$ cat src/rtl/pip_mem_stage.sv
// MEM stage of the 5-stage core.
// Takes the EX/MEM pipeline register contents and drives a variable-latency data
// memory over a req/ack handshake. It stalls upstream while an access is in
// flight and registers the MEM/WB fields that feed the register-file write port.
// A memory that never acks is abandoned after TIMEOUT wait cycles. In that case
// the sticky err flag is raised and the load data is taken as zero.
module pip_mem_stage #(
  parameter int DW      = 16,  // data width
  parameter int IW      = 16,  // PC width
  parameter int AW      = 8,   // data-memory address width
  parameter int TIMEOUT = 15   // wait cycles without ack before abort (1..255)
) (
  input  logic          clk,
  input  logic          rst,
  // EX/MEM pipeline register
  input  logic [3:0]    w_addr_in,
  input  logic [DW-1:0] w_data_in,
  input  logic [DW-1:0] Rdata2_in,
  input  logic          memWrite_in,
  input  logic          memRead_in,
  input  logic          memToReg_in,
  input  logic          wen_in,
  input  logic          jal_in,
  input  logic [IW-1:0] PC_in,
  // data memory handshake
  output logic          dmem_req,
  output logic          dmem_we,
  output logic [AW-1:0] dmem_addr,
  output logic [DW-1:0] dmem_wdata,
  input  logic [DW-1:0] dmem_rdata,
  input  logic          dmem_ack,
  // pipeline control
  output logic          stall_out,
  // MEM/WB pipeline register
  output logic [3:0]    wb_addr,
  output logic [DW-1:0] wb_data,
  output logic          wb_wen,
  output logic          err
);

  typedef enum logic {
    ST_IDLE = 1'b0,
    ST_WAIT = 1'b1
  } state_t;

  // The counter is 8 bits wide because TIMEOUT may be as large as 255.
  localparam logic [7:0] TIMEOUT_CNT = 8'(TIMEOUT);

  state_t        state_reg;
  logic [7:0]    cnt_reg;

  // Instruction fields captured when the access is issued.
  // The upstream stages may change their inputs at the ack edge, so these are kept locally.
  logic [3:0]    cap_waddr_reg;
  logic          cap_wen_reg;
  logic          cap_m2r_reg;
  logic          cap_jal_reg;
  logic [IW-1:0] cap_pc_reg;
  logic [DW-1:0] cap_alu_reg;

  logic          mem_op;
  logic          in_wait;
  logic          timeout_hit;
  logic          access_done;
  logic [IW-1:0] pc_inc_in;
  logic [IW-1:0] pc_inc_cap;
  logic [DW-1:0] pc_ext_in;
  logic [DW-1:0] pc_ext_cap;
  logic [DW-1:0] load_data;
  logic [DW-1:0] wb_data_pass;
  logic [DW-1:0] wb_data_done;

  assign mem_op  = memRead_in | memWrite_in;
  assign in_wait = (state_reg == ST_WAIT);

  // Return address for jal. The addition wraps modulo 2^IW.
  assign pc_inc_in  = PC_in + IW'(1);
  assign pc_inc_cap = cap_pc_reg + IW'(1);

  // The return PC is zero-extended into the data width.
  // It is truncated if the PC happens to be wider than the data width.
  genvar gi;
  generate
    for (gi = 0; gi < DW; gi++) begin : g_pc_ext
      if (gi < IW) begin : g_bit
        assign pc_ext_in[gi]  = pc_inc_in[gi];
        assign pc_ext_cap[gi] = pc_inc_cap[gi];
      end else begin : g_zero
        assign pc_ext_in[gi]  = 1'b0;
        assign pc_ext_cap[gi] = 1'b0;
      end
    end
  endgenerate

  // The timeout fires only when no ack arrives in the last allowed cycle.
  // An ack arriving in that same cycle still wins.
  assign timeout_hit = in_wait & ~dmem_ack & (cnt_reg == TIMEOUT_CNT);
  assign access_done = in_wait & (dmem_ack | timeout_hit);

  // An aborted load returns zero rather than whatever is on the read bus.
  assign load_data = dmem_ack ? dmem_rdata : '0;

  assign wb_data_pass = jal_in      ? pc_ext_in  : w_data_in;
  assign wb_data_done = cap_jal_reg ? pc_ext_cap :
                        cap_m2r_reg ? load_data  : cap_alu_reg;

  // Stall upstream on the issue cycle and on every wait cycle that does not complete the access.
  always_comb begin
    stall_out = 1'b0;
    case (state_reg)
      ST_IDLE: stall_out = mem_op;
      ST_WAIT: stall_out = ~access_done;
      default: stall_out = 1'b0;
    endcase
  end

  // Handshake FSM together with the registered memory outputs and the MEM/WB outputs.
  always_ff @(posedge clk) begin
    if (rst) begin
      state_reg     <= ST_IDLE;
      cnt_reg       <= '0;
      dmem_req      <= 1'b0;
      dmem_we       <= 1'b0;
      dmem_addr     <= '0;
      dmem_wdata    <= '0;
      wb_addr       <= '0;
      wb_data       <= '0;
      wb_wen        <= 1'b0;
      err           <= 1'b0;
      cap_waddr_reg <= '0;
      cap_wen_reg   <= 1'b0;
      cap_m2r_reg   <= 1'b0;
      cap_jal_reg   <= 1'b0;
      cap_pc_reg    <= '0;
      cap_alu_reg   <= '0;
    end else begin
      case (state_reg)
        ST_IDLE: begin
          if (mem_op) begin
            // Issue the access. If both read and write are set, the store wins.
            dmem_req      <= 1'b1;
            dmem_we       <= memWrite_in;
            dmem_addr     <= w_data_in[AW-1:0];
            dmem_wdata    <= Rdata2_in;
            cap_waddr_reg <= w_addr_in;
            cap_wen_reg   <= wen_in;
            cap_m2r_reg   <= memToReg_in;
            cap_jal_reg   <= jal_in;
            cap_pc_reg    <= PC_in;
            cap_alu_reg   <= w_data_in;
            wb_wen        <= 1'b0;
            cnt_reg       <= '0;
            state_reg     <= ST_WAIT;
          end else begin
            // Non-memory instruction: pass straight through to MEM/WB.
            wb_addr <= w_addr_in;
            wb_data <= wb_data_pass;
            wb_wen  <= wen_in;
          end
        end
        ST_WAIT: begin
          if (access_done) begin
            dmem_req  <= 1'b0;
            wb_addr   <= cap_waddr_reg;
            wb_data   <= wb_data_done;
            wb_wen    <= cap_wen_reg;
            state_reg <= ST_IDLE;
            if (timeout_hit) begin
              err <= 1'b1;
            end
          end else begin
            // The request lines hold their values.
            // MEM/WB carries a bubble until the access completes.
            wb_wen  <= 1'b0;
            cnt_reg <= cnt_reg + 8'd1;
          end
        end
        default: begin
          state_reg <= ST_IDLE;
        end
      endcase
    end
  end

endmodule

$ cat config.mk
export PLATFORM = ihp-sg13g2
export DESIGN_NAME = pip_mem_stage
export DESIGN_NICKNAME = d
export VERILOG_FILES = /design/src/rtl/pip_mem_stage.sv
export SDC_FILE = /design/constraint.sdc
export NUM_CORES = 1
export LEC_CHECK = 0
export CAP_MARGIN = 15
export CORE_UTILIZATION = 40
export DETAILED_ROUTE_END_ITERATION = 8
export DONT_BUFFER_PORTS = 1
export SYNTH_ARGS = -nofsm -noshare
export SYNTH_HDL_FRONTEND = slang
export SYNTH_SLANG_ARGS = --single-unit
$ cat constraint.sdc
create_clock -name clk -period 1.45 [get_ports clk]
set_input_delay 0.145 -clock clk [delete_from_list [all_inputs] [get_ports clk]]
set_output_delay 0.145 -clock clk [all_outputs]
set_load 0.05 [all_outputs]
**Word level (Yosys, flattened, before mapping)**

Cells that the tools add are included.

- Bits in registers: 96
- Input bits: 76
- Output and inout bits: 49

- $add $sub $neg: 3
- Reduce and logical (&&, ||, !) cells: 5
- Bitwise gates (word level): 8
- Mux-type cells: 23
- Equality and inequality tests: 5

Operators with widths:

| operator | count |
|---|---|
| two-way mux 16 bit | 6 |
| adder 16 x 1 -> 16 bit (second input constant) | 2 |
| one-hot mux 16 bit (2 select lines) | 1 |
| two-way mux 8 bit | 2 |
| one-hot mux 8 bit (2 select lines) | 1 |
| adder 8 x 1 -> 8 bit (second input constant) | 1 |
| equality test 8 x 4 -> 1 bit (second input constant) | 1 |
| two-way mux 4 bit | 2 |
| one-hot mux 1 bit (2 select lines) | 4 |
| one-hot mux 4 bit (2 select lines) | 1 |
| AND reduction 2 bit | 4 |
| two-way mux 1 bit | 6 |
| inequality test 2 bit (second input constant) | 3 |
| bitwise AND 1 bit | 3 |
| inverter 1 bit | 3 |
| AND reduction 3 bit | 1 |
| inequality test 2 x 1 -> 1 bit (second input constant) | 1 |
| OR 1 bit | 2 |

**Depth between registers and ports, before layout**

Gate-level depths: netlist (run 1).

- Depth after elaboration: 7
- Depth in mapped cells: 8
- Mapped depth without buffers: 6

**Worst setup path before layout (run 1)**

No wires, ideal clock.

- Kind: register to register
- Start point: register cap_pc_reg[4]
- End point: register wb_data[13]
- Setup slack: 0.308 ns
- Data required time: 1.330 ns
- Cell stages (with the launch flop): 8
- Arrival time: 1.022 ns
- Period minus slack after synthesis: 1.142 ns
- Path buffers: 2
- Setup time: 0.120 ns
- Path through: dfrbpq_1 > buf_2 > nand4_1 > buf_2 > nor4_1 > mux2_1 > or4_1 > nand3_1

- Word-level cells in the longest chain between the ends: 4

Ends and longest elaborated chain:

| item | line | source |
|---|---|---|
| start, declared | 58 | `logic [IW-1:0] cap_pc_reg;` |
| start signal, assigned | 149 | `cap_pc_reg <= PC_in;` |
| adder 16 x 1 -> 16 bit | 78 | `assign pc_inc_cap = cap_pc_reg + IW'(1);` |
| two-way mux 16 bit | 104 | `assign wb_data_done = cap_jal_reg ? pc_ext_cap :` |
| two-way mux 16 bit | 162 | `if (access_done) begin` |
| one-hot mux 16 bit (2 select lines) | 137 | `case (state_reg)` |
| end signal, assigned | 157 | `wb_data <= wb_data_pass;` |
| end signal, assigned | 165 | `wb_data <= wb_data_done;` |
| end, declared | 36 | `output logic [DW-1:0] wb_data,` |

No other way between the ends. The select of a mux whose other input is x is not followed.
A chain may end at the register's enable or synchronous reset.

**Worst setup path after layout (run 1)**

- Start point: register cnt_reg[7]
- End point: output stall_out

- Word-level cells in the longest chain between the ends: 6

Ends and longest elaborated chain:

| item | line | source |
|---|---|---|
| start, declared | 50 | `logic [7:0] cnt_reg;` |
| start signal, assigned | 175 | `cnt_reg <= cnt_reg + 8'd1;` |
| equality test 8 x 4 -> 1 bit | 97 | `assign timeout_hit = in_wait & ~dmem_ack & (cnt_reg == TIMEOUT_CNT);` |
| bitwise AND 1 bit | 97 |  |
| OR 1 bit | 98 | `assign access_done = in_wait & (dmem_ack \| timeout_hit);` |
| bitwise AND 1 bit | 98 |  |
| inverter 1 bit | 112 | `ST_WAIT: stall_out = ~access_done;` |
| one-hot mux 1 bit (2 select lines) | 110 | `case (state_reg)` |
| end, declared | 33 | `output logic stall_out,` |

No other way between the ends.

==> flow_metrics.py, run 1 <==
metrics = {
    "cts": {
        "clkSlewWorstSetupHoldPaths_ns": 0.03,
        "cts_tree": "built",
        "ctsRootBufferMaster": "buf_8",
        "htree_levels": 4,
        "clkSinkCount": 88,
        "clk_latency_ns": 0.30,
        "clk_path_buf_depth": 2,
        "numCtsBuffers": 17,
    },
    "synth": {
        "synth.area.top_cells": "dfrbpq_1 (48%), nand2_1 (11%), a21oi_1 (9.9%), o21ai_1 (3.5%), buf_1 (3.0%)",
        "netlist.area_leader.share": 0.478,
        "ys_types": 36,
        "synth_seq_area_share": 0.478,
        "syn_area_um2": 9020,
        "ys_ff_latch": 88,
        "synth_top_area_cell": "dfrbpq_1",
        "syn_area_per_cell_um2": 15.0,
        "syn-instance-count": 601,
        "yosys_warnings": 1,
    },
    "setup_path": {
        "start_kind": "register",
        "reg2reg_depth": 5,
        "end_kind": "output pin",
        "cp_data_required_time_ns": 1.31,
        "crit_fanout": 6,
        "crit_arrival_ns": 1.21,
        "rrSetupSlack_ns": 0.11,
        "worstSetupPathType": "reg2out",
    },
    "final_layout": {
        "layout-drive-gt1-share": 0.0486,
        "fin_cells": 782,
        "fin_nets": 852,
        "antennaDiodeCount": 0,
        "multi_input_area_um2": 4110,
        "fillCellCount": 1229,
        "final-seq-area_um2": 4310,
        "design_area_um2": 11500,
        "area_growth_pct": 27.9,
        "fin_util": 0.522,
    },
    "power": {
        "seq_power_share": 0.549,
        "power.leakage_nw": 734,
        "swShare": 0.206,
        "powerDensity_nw_per_um2": 596,
        "clockPowerShare": 0.358,
        "p_int_mw": 5.45,
        "power.switching_mw": 1.42,
        "pwr-share-comb": 0.093,
        "totalPowerFinal_mw": 6.87,
        "irDropWorstVdd_mv": 12.3,
    },
    "routing": {
        "post_drt_wl_per_cell_um": 29.7,
        "drc": 0,
        "viasPerCell": 6.13,
        "routed_wl_mm": 23.2,
        "drt_iter0_drc": 385,
        "dr.pass1.iters": 6,
        "antenna_left": 0,
        "num_vias": 4796,
    },
    "floorplanning": {
        "tap_cells": 0,
        "die_x_um": 185,
        "num_rows": 39,
        "initial_core_util": 0.408,
        "ios": 125,
        "core_area_um2": 22100,
        "die_h_um": 185,
        "die_area_um2": 34300,
    },
    "grt": {
        "metal3_usage": 0.145,
        "grt_usage": 0.0915,
        "grtUsagemetal2": 0.229,
        "grt_pass1_wl_mm": 34.6,
        "grt_pass1_vias": 4719,
        "grt_start_max_net_pins": 41,
        "grt_antenna_before_repair": 0,
        "gr-total-overflow": 0,
        "grt.busiest_layer": "Metal2",
        "use_metal4": 0,
    },
    "job": {
        "drv_cap": 0,
    },
    "run_status": {
        "outcome": "complete, but fails checks",
        "failed_checks": "max-fanout violations",
    },
    "timing": {
        "setup_viol": 0,
        "max_freq_mhz": 740,
        "fin_tns_setup_ns": 0,
        "timing.final.crit_share": 0.932,
        "tightest_slew_ns": 0.301,
        "period_minus_slack_ns": 1.35,
        "drv_fanout": 1,
        "drv_slew": 0,
        "hold_slack_ns": 0.0201,
        "setup_ws_ns": 0.0987,
        "slew_headroom": 0.880,
        "grt_setup_unrepaired": "false",
        "hold_viol": 0,
        "fin_skew_ns": 0.00680,
    },
    "placed_design": {
        "dp_slack_ns": 0.122,
        "dp_cells": 679,
        "place_area_um2": 9520,
        "io_buffers": 0,
        "dp_hpwl_mm": 16.7,
        "routabilityCongestion": 0.533,
    },
    "min_path": {
        "whs_path_depth": 3,
        "hold_path.class": "in2reg",
    },
}
==> routing by layer <==
metal	wire length, um	vias up	share of wire
Metal1	-	2390	-
Metal2	11600	2214	0.50
Metal3	10500	186	0.45
Metal4	1090	6	0.047
Metal5	34	-	0.0015
==> synthesized netlist by cell type (all sizes together) <==
master and instances:
or2 2, a21oi 100, dfrbpq 88, xor2 11
inv 19, or4 2, tiehi 1, mux2 3
nor2 26, o21ai 35, nand4 8, a21o 9
nor4 9, nand3 17, a221oi 15, nand2b 5
nand2 132, and3 2, nand3b 3, and2 9
buf 58, and4 3, xnor2 14, a22oi 12
nor3 6, nor2b 5, or3 7
==> worst paths after layout <==
check,start,end
min,jal_in,wb_data[4]
max,cnt_reg[7],stall_out
min reg2reg,cap_alu_reg[14],cap_alu_reg[14]
max reg2reg,in_wait,cap_jal_reg
==> cells in the final DEF (no fill, tap or decap) <==
| cell type | n |
|---|---|
| buf_16 | 16 |
| inv_4 | 1 |
| or2_1 | 2 |
| and4_1 | 2 |
| a22oi_1 | 12 |
| and4_2 | 1 |
| buf_8 | 1 |
| dfrbpq_2 | 2 |
| nand2_1 | 130 |
| dfrbpq_1 | 86 |
| mux2_1 | 3 |
| a21oi_2 | 2 |
| nand4_1 | 8 |
| tiehi | 88 |
| nand2b_1 | 5 |
| nor4_1 | 7 |
| o21ai_1 | 35 |
| a21oi_1 | 98 |
| or3_1 | 7 |
| nor2_1 | 25 |
| inv_1 | 25 |
| nor2_2 | 1 |
| nand2_2 | 2 |
| buf_4 | 1 |
| nor2b_1 | 5 |
| a221oi_1 | 15 |
| buf_1 | 49 |
| or4_1 | 2 |
| nand3_1 | 17 |
| buf_2 | 8 |
| and3_1 | 2 |
| dlygate4sd3_1 | 69 |
| a21o_1 | 9 |
| nor3_1 | 6 |
| nor4_2 | 2 |
| inv_2 | 1 |
| xnor2_1 | 14 |
| nand3b_1 | 3 |
| and2_1 | 9 |
| xor2_1 | 11 |
==> area by class of cell <==
| cell class | count | area share |
|---|---|---|
| clock inverter | 8 | 0.00378 |
| sequential | 88 | 0.374 |
| tie | 88 | 0.0554 |
| timing repair buffer | 127 | 0.136 |
| clock buffer | 17 | 0.0650 |
| multi-input combinational | 435 | 0.356 |
| inverter | 19 | 0.00960 |
==> critical path: stages, from the launching register on <==
cell,delay [ns]
dfrbpq_1,0.20
nor4_2,0.22
a21oi_2,0.11
nor2_2,0.10
inv_4,0.06
buf_2,0.11
buf_4,0.12
==> logic make-up (layout without fill, tap and decap cells) <==
family / count (synthesis) / after routing / share of synthesized area
AOI/OAI and AO/OA: 171 / 171 / 0.188
DFF: 88 / 88 / 0.478
and+or+nand+nor: 236 / 236 / 0.219
muxes: 3 / 3 / 0.00604
buffers and inverters: 77 / 171 / 0.0676
xor gates and xnor gates: 25 / 25 / 0.0402
other: 1 / 88 / 0.000805
==> what timing repair did <==
item | in CTS | in global routing
hold endpoints to repair | 64 | 0
hold buffers | 69 | 0
gates cloned | 0 | 0
resized for setup | 1 | 7
setup buffers | 2 | 1
endpoints found under the setup margin | 1 | 20
pin swaps | 1 | 3
==> power groups by stage <==
stage	Sequential, mW	Combinational (mW)	Clock, mW
floorplan	3.72	0.428	0
global placement	3.80	0.470	0
detailed placement	3.80	0.479	0
CTS	3.77	0.624	2.51
global route	3.79	0.709	2.60
finish	3.77	0.641	2.46
Note: power is estimated with default switching activity, not from simulation.
==> run 2: changes to the inputs <==
- PLACE_DENSITY: default -> 0.55
==> flow_metrics.py, run 2 (synthesis gave the netlist of run 1 again) <==
metrics = {
    "power": {
        "clockPowerShare": 0.359,
        "seq_power_share": 0.548,
        "irDropWorstVdd_mv": 13.8,
        "p_int_mw": 5.46,
        "power.switching_mw": 1.42,
        "pwr-share-comb": 0.093,
        "power.leakage_nw": 720,
        "powerDensity_nw_per_um2": 594,
        "swShare": 0.206,
    },
    "timing": {
        "fin_tns_setup_ns": 0,
        "slew_headroom": 0.881,
        "hold_viol": 0,
        "drv_fanout": 1,
        "setup_viol": 0,
        "max_freq_mhz": 746,
        "grt_setup_unrepaired": "false",
        "period_minus_slack_ns": 1.34,
        "timing.final.crit_share": 0.925,
        "drv_slew": 0,
        "tightest_slew_ns": 0.298,
        "fin_skew_ns": 0.00972,
    },
    "setup_path": {
        "rrSetupSlack_ns": 0.11,
        "crit_arrival_ns": 1.53,
        "crit_fanout": 7,
        "end_kind": "register",
        "cp_data_required_time_ns": 1.64,
        "start_kind": "register",
        "worstSetupPathType": "reg2reg",
    },
    "cts": {
        "clk_path_buf_depth": 2,
        "ctsRootBufferMaster": "buf_8",
        "clkSinkCount": 88,
        "htree_levels": 4,
        "clkSlewWorstSetupHoldPaths_ns": 0.03,
        "numCtsBuffers": 17,
        "clk_latency_ns": 0.31,
        "cts_tree": "built",
    },
    "run_status": {
        "outcome": "complete, but fails checks",
        "failed_checks": "max-fanout violations",
    },
    "grt": {
        "gr-total-overflow": 0,
        "grt_usage": 0.0903,
        "grt_pass1_vias": 4665,
        "grt_start_max_net_pins": 42,
        "grt_pass1_wl_mm": 33.9,
        "grt_antenna_before_repair": 0,
    },
    "routing": {
        "viasPerCell": 5.91,
        "routed_wl_mm": 22.9,
        "antenna_left": 0,
        "drc": 0,
        "dr.pass1.iters": 4,
        "post_drt_wl_per_cell_um": 29.2,
        "drt_iter0_drc": 190,
        "num_vias": 4636,
    },
    "job": {
        "drv_cap": 0,
    },
    "final_layout": {
        "final_cell_mix": "nand2_1 (130), a21oi_1 (98), tiehi (88)",
        "antennaDiodeCount": 0,
        "area_growth_pct": 28.3,
        "fin_util": 0.524,
        "final_common_cell": "nand2_1",
        "fin_nets": 855,
        "layout-drive-gt1-share": 0.0624,
    },
    "floorplanning": {
        "ios": 125,
        "core_area_um2": 22100,
        "die_h_um": 185,
        "die_x_um": 185,
        "num_rows": 39,
        "die_area_um2": 34300,
        "tap_cells": 0,
        "initial_core_util": 0.408,
    },
    "placed_design": {
        "dp_hpwl_mm": 16.7,
        "routabilityCongestion": 0.516,
        "io_buffers": 0,
    },
    "min_path": {
        "hold_path.class": "in2reg",
    },
}
## run 2: layer usage
metal / vias up / GRT usage / wire, um
Metal5: - / 0 / 10
Metal4: 2 / 0.00157 / 541
Metal3: 93 / 0.149 / 10400
Metal2: 2139 / 0.218 / 12000
Metal1: 2402 / - / -
## run 2: per-stage QoR
step                      instances  hold WS [ns]  area [um2]  power [mW]  setup slack [ns]
after floorplan                 688         0.251        9650        4.15             0.308
after global placement          686         0.224        9580        4.28             0.155
after detailed placement        686         0.229        9580        4.29             0.113
after CTS                       775        0.0227       11400        6.91           0.00981
after global routing            785       0.00814       11600        7.12           0.00158
final                           785        0.0123       11600        6.87             0.109
## run 2: timing repair
action                                  CTS  global route
hold buffers                             64             1
setup buffers                             0             3
gates resized for setup                   0            16
endpoints found under the hold margin    64             1
endpoints found under the setup margin    0            25
## run 2: final cells by class
| cell class | instances | area, um2 |
|---|---|---|
| clock buffer | 17 | 749 |
| timing repair buffer | 130 | 1580 |
| sequential | 88 | 4310 |
| fill | 1290 | 10500 |
| tie | 88 | 639 |
| inverter | 19 | 111 |
| multi-input combinational | 435 | 4130 |
| clock inverter | 8 | 43.5 |
## run 2: worst max-delay path: stages (launching register included)
cell and delay (ns):
dfrbpq_1 0.20, nor4_2 0.19, buf_2 0.13, a21o_1 0.13, a21oi_2 0.14, dlygate4sd3_1 0.43
## run 2: power by group through the flow
| stage | Combinational [mW] | Sequential, mW | Clock, mW |
|---|---|---|---|
| 6_report | 0.639 | 3.77 | 2.47 |
| 5_1_grt | 0.716 | 3.79 | 2.62 |
| 4_1_cts | 0.623 | 3.77 | 2.51 |
| 3_5_place_dp | 0.489 | 3.80 | 0 |
| 3_3_place_gp | 0.482 | 3.80 | 0 |
| 2_1_floorplan | 0.428 | 3.72 | 0 |
## run 2: worst paths after layout
check	end	start	cells past startpoint
worst max register to register	in_wait	cnt_reg[4]	5
worst max-delay path	in_wait	cnt_reg[4]	5
worst min register to register	cap_alu_reg[8]	cap_alu_reg[8]	2
worst min-delay path	wb_data[4]	jal_in	3
==> run 3: changes to the inputs <==
- ABC_AREA: default -> 0
- GPL_TIMING_DRIVEN: default -> 0
==> flow_metrics.py, run 3 (synthesis gave the netlist of run 1 again) <==
metrics = {
    "routing": {
        "post_drt_wl_per_cell_um": 32.0,
        "wl_metal2_mm": 12.8,
        "drc": 0,
        "num_vias": 4820,
        "wl_metal4_mm": 1.05,
        "drt_iter0_drc": 281,
        "viasPerCell": 5.97,
        "metal3_length_mm": 12.0,
        "dr.pass1.iters": 4,
        "routed_wl_mm": 25.8,
        "antenna_left": 0,
    },
    "final_layout": {
        "layout-drive-gt1-share": 0.0866,
        "fin_util": 0.531,
        "final_cell_mix": "nand2_1 (130), a21oi_1 (98), tiehi (88)",
        "fin_cells": 808,
        "antennaDiodeCount": 0,
        "design_area_um2": 11700,
        "final_common_cell": "nand2_1",
        "fin_nets": 878,
        "area_growth_pct": 30.1,
    },
    "timing": {
        "setup_viol": 0,
        "hold_viol": 0,
        "slew_headroom": 0.868,
        "grt_setup_unrepaired": "false",
        "fin_skew_ns": 0.0153,
        "period_minus_slack_ns": 1.34,
        "drv_slew": 0,
        "drv_fanout": 1,
        "tightest_slew_ns": 0.332,
        "timing.final.crit_share": 0.922,
        "max_freq_mhz": 748,
    },
    "setup_path": {
        "cp_top_family": "buffers and inverters",
        "worstSetupPathType": "reg2reg",
        "reg2reg_depth": 9,
        "end_kind": "register",
        "rrSetupSlack_ns": 0.11,
        "cp_common_cell": "buf_2",
        "crit_arrival_ns": 1.51,
        "start_kind": "register",
        "slowest_stage": "buf_1",
        "rr_startpoint": "in_wait",
        "cp_data_required_time_ns": 1.62,
        "cp_slowest_stage_delay_ns": 0.18,
        "r2r_end": "dmem_wdata[3]",
        "crit_chain": "buf_2, buf_8, nor2_2, buf_2, buf_2, buf_1, buf_1, nand2_1, a21oi_1",
        "crit_fanout": 8,
        "crit_buf_inv": 6,
    },
    "floorplanning": {
        "initial_core_util": 0.408,
        "ios": 125,
        "core_area_um2": 22100,
        "tap_cells": 0,
        "die_area_um2": 34300,
        "die_x_um": 185,
        "num_rows": 39,
        "die_h_um": 185,
    },
    "grt": {
        "grt_pass1_wl_mm": 38.2,
        "gr-total-overflow": 0,
        "grt_antenna_before_repair": 0,
        "grt_usage": 0.104,
        "grt_pass1_vias": 4964,
        "grt_start_max_net_pins": 17,
    },
    "cts": {
        "numCtsBuffers": 17,
        "cts_tree": "built",
        "clkSlewWorstSetupHoldPaths_ns": 0.03,
        "htree_levels": 4,
        "clkSinkCount": 88,
        "clk_path_buf_depth": 2,
        "clk_latency_ns": 0.31,
        "ctsRootBufferMaster": "buf_8",
    },
    "min_path": {
        "min_to": "dmem_we",
        "hold_path.class": "in2reg",
        "hp-start": "memWrite_in",
        "whs_path_depth": 3,
    },
    "placed_design": {
        "dp_cells": 725,
        "place_area_um2": 9920,
        "routabilityCongestion": 0.504,
        "io_buffers": 0,
        "dp_hpwl_mm": 20.1,
    },
    "power": {
        "irDropWorstVdd_mv": 8.71,
        "power.leakage_nw": 713,
        "powerDensity_nw_per_um2": 593,
    },
    "run_status": {
        "failed_checks": "max-fanout violations",
        "outcome": "complete, but fails checks",
    },
    "job": {
        "drv_cap": 0,
    },
}
run 3: changes by cell type in the layout (fill, tap and decap cells not counted):
cell and change:
nor2_2 -1, dlygate4sd3_1 -14, nor2_1 +1, nor4_2 -2
buf_1 +13, buf_4 +3, buf_2 +15, buf_8 +6
nor4_1 +2
run 3: report_power, final:
part	internal (mW)	total [mW]	switching, mW
Combinational	0.309	0.766	0.457
Clock	1.67	2.45	0.786
Sequential	3.50	3.73	0.232
Total	5.47	6.95	1.47
run 3: stage by stage:
| step | setup TNS (ns) | worst slack [ns] | hold slack (ns) | total power, mW |
|---|---|---|---|---|
| 2_1_floorplan | 0 | 0.308 | 0.251 | 4.15 |
| 3_3_place_gp | 0 | 0.0208 | 0.253 | 4.34 |
| 3_5_place_dp | -8.46 | -0.326 | 0.255 | 4.39 |
| 4_1_cts | 0 | 0.00788 | 0.00575 | 6.97 |
| 5_1_grt | 0 | 0.00612 | 0.0306 | 7.19 |
| 6_report | 0 | 0.113 | 0.0328 | 6.95 |
run 3: final cells by class:
type	instances	area, um2
inverters	19	111
flip-flops and latches	88	4310
clock inverters	8	43.5
repair buffers	95	1250
fillers	1278	10300
plain buffers	58	515
clock buffers	17	749
multi-input cells	435	4110
tie cells	88	639
run 3: layer usage:
metal   share of wire  GRT usage
Metal2           0.50      0.247
Metal3           0.46      0.173
Metal4          0.040    0.00118
Metal5              0          0
run 3: how the worst max path moves through the flow:
| stage | slack (ns) | depth (start not counted) | startpoint | to |
|---|---|---|---|---|
| 6_report | 0.11 | 9 | in_wait | dmem_wdata[3] |
| 5_1_grt | 0.006 | 9 | cap_pc_reg[1] | wb_data[12] |
| 4_1_cts | 0.008 | 9 | in_wait | cap_alu_reg[10] |
| 3_5_place_dp | -0.33 | 11 | in_wait | cap_alu_reg[10] |
| 3_3_place_gp | 0.02 | 7 | PC_in[0] | wb_data[15] |
| 2_1_floorplan | 0.31 | 7 | cap_pc_reg[4] | wb_data[13] |
run 3: tightest hold or removal path: stages:
cell	delay, ns
nor2b_1	0.06
a21oi_1	0.05
nor2_1	0.03
run 3: timing repair:
item / 4_1_cts / 5_1_grt
setup buffers: 2 / 5
pin swaps: 2 / 4
endpoints found under the hold margin: 54 / 1
hold buffers: 50 / 1
setup endpoints to repair: 60 / 56
resized for setup: 13 / 23
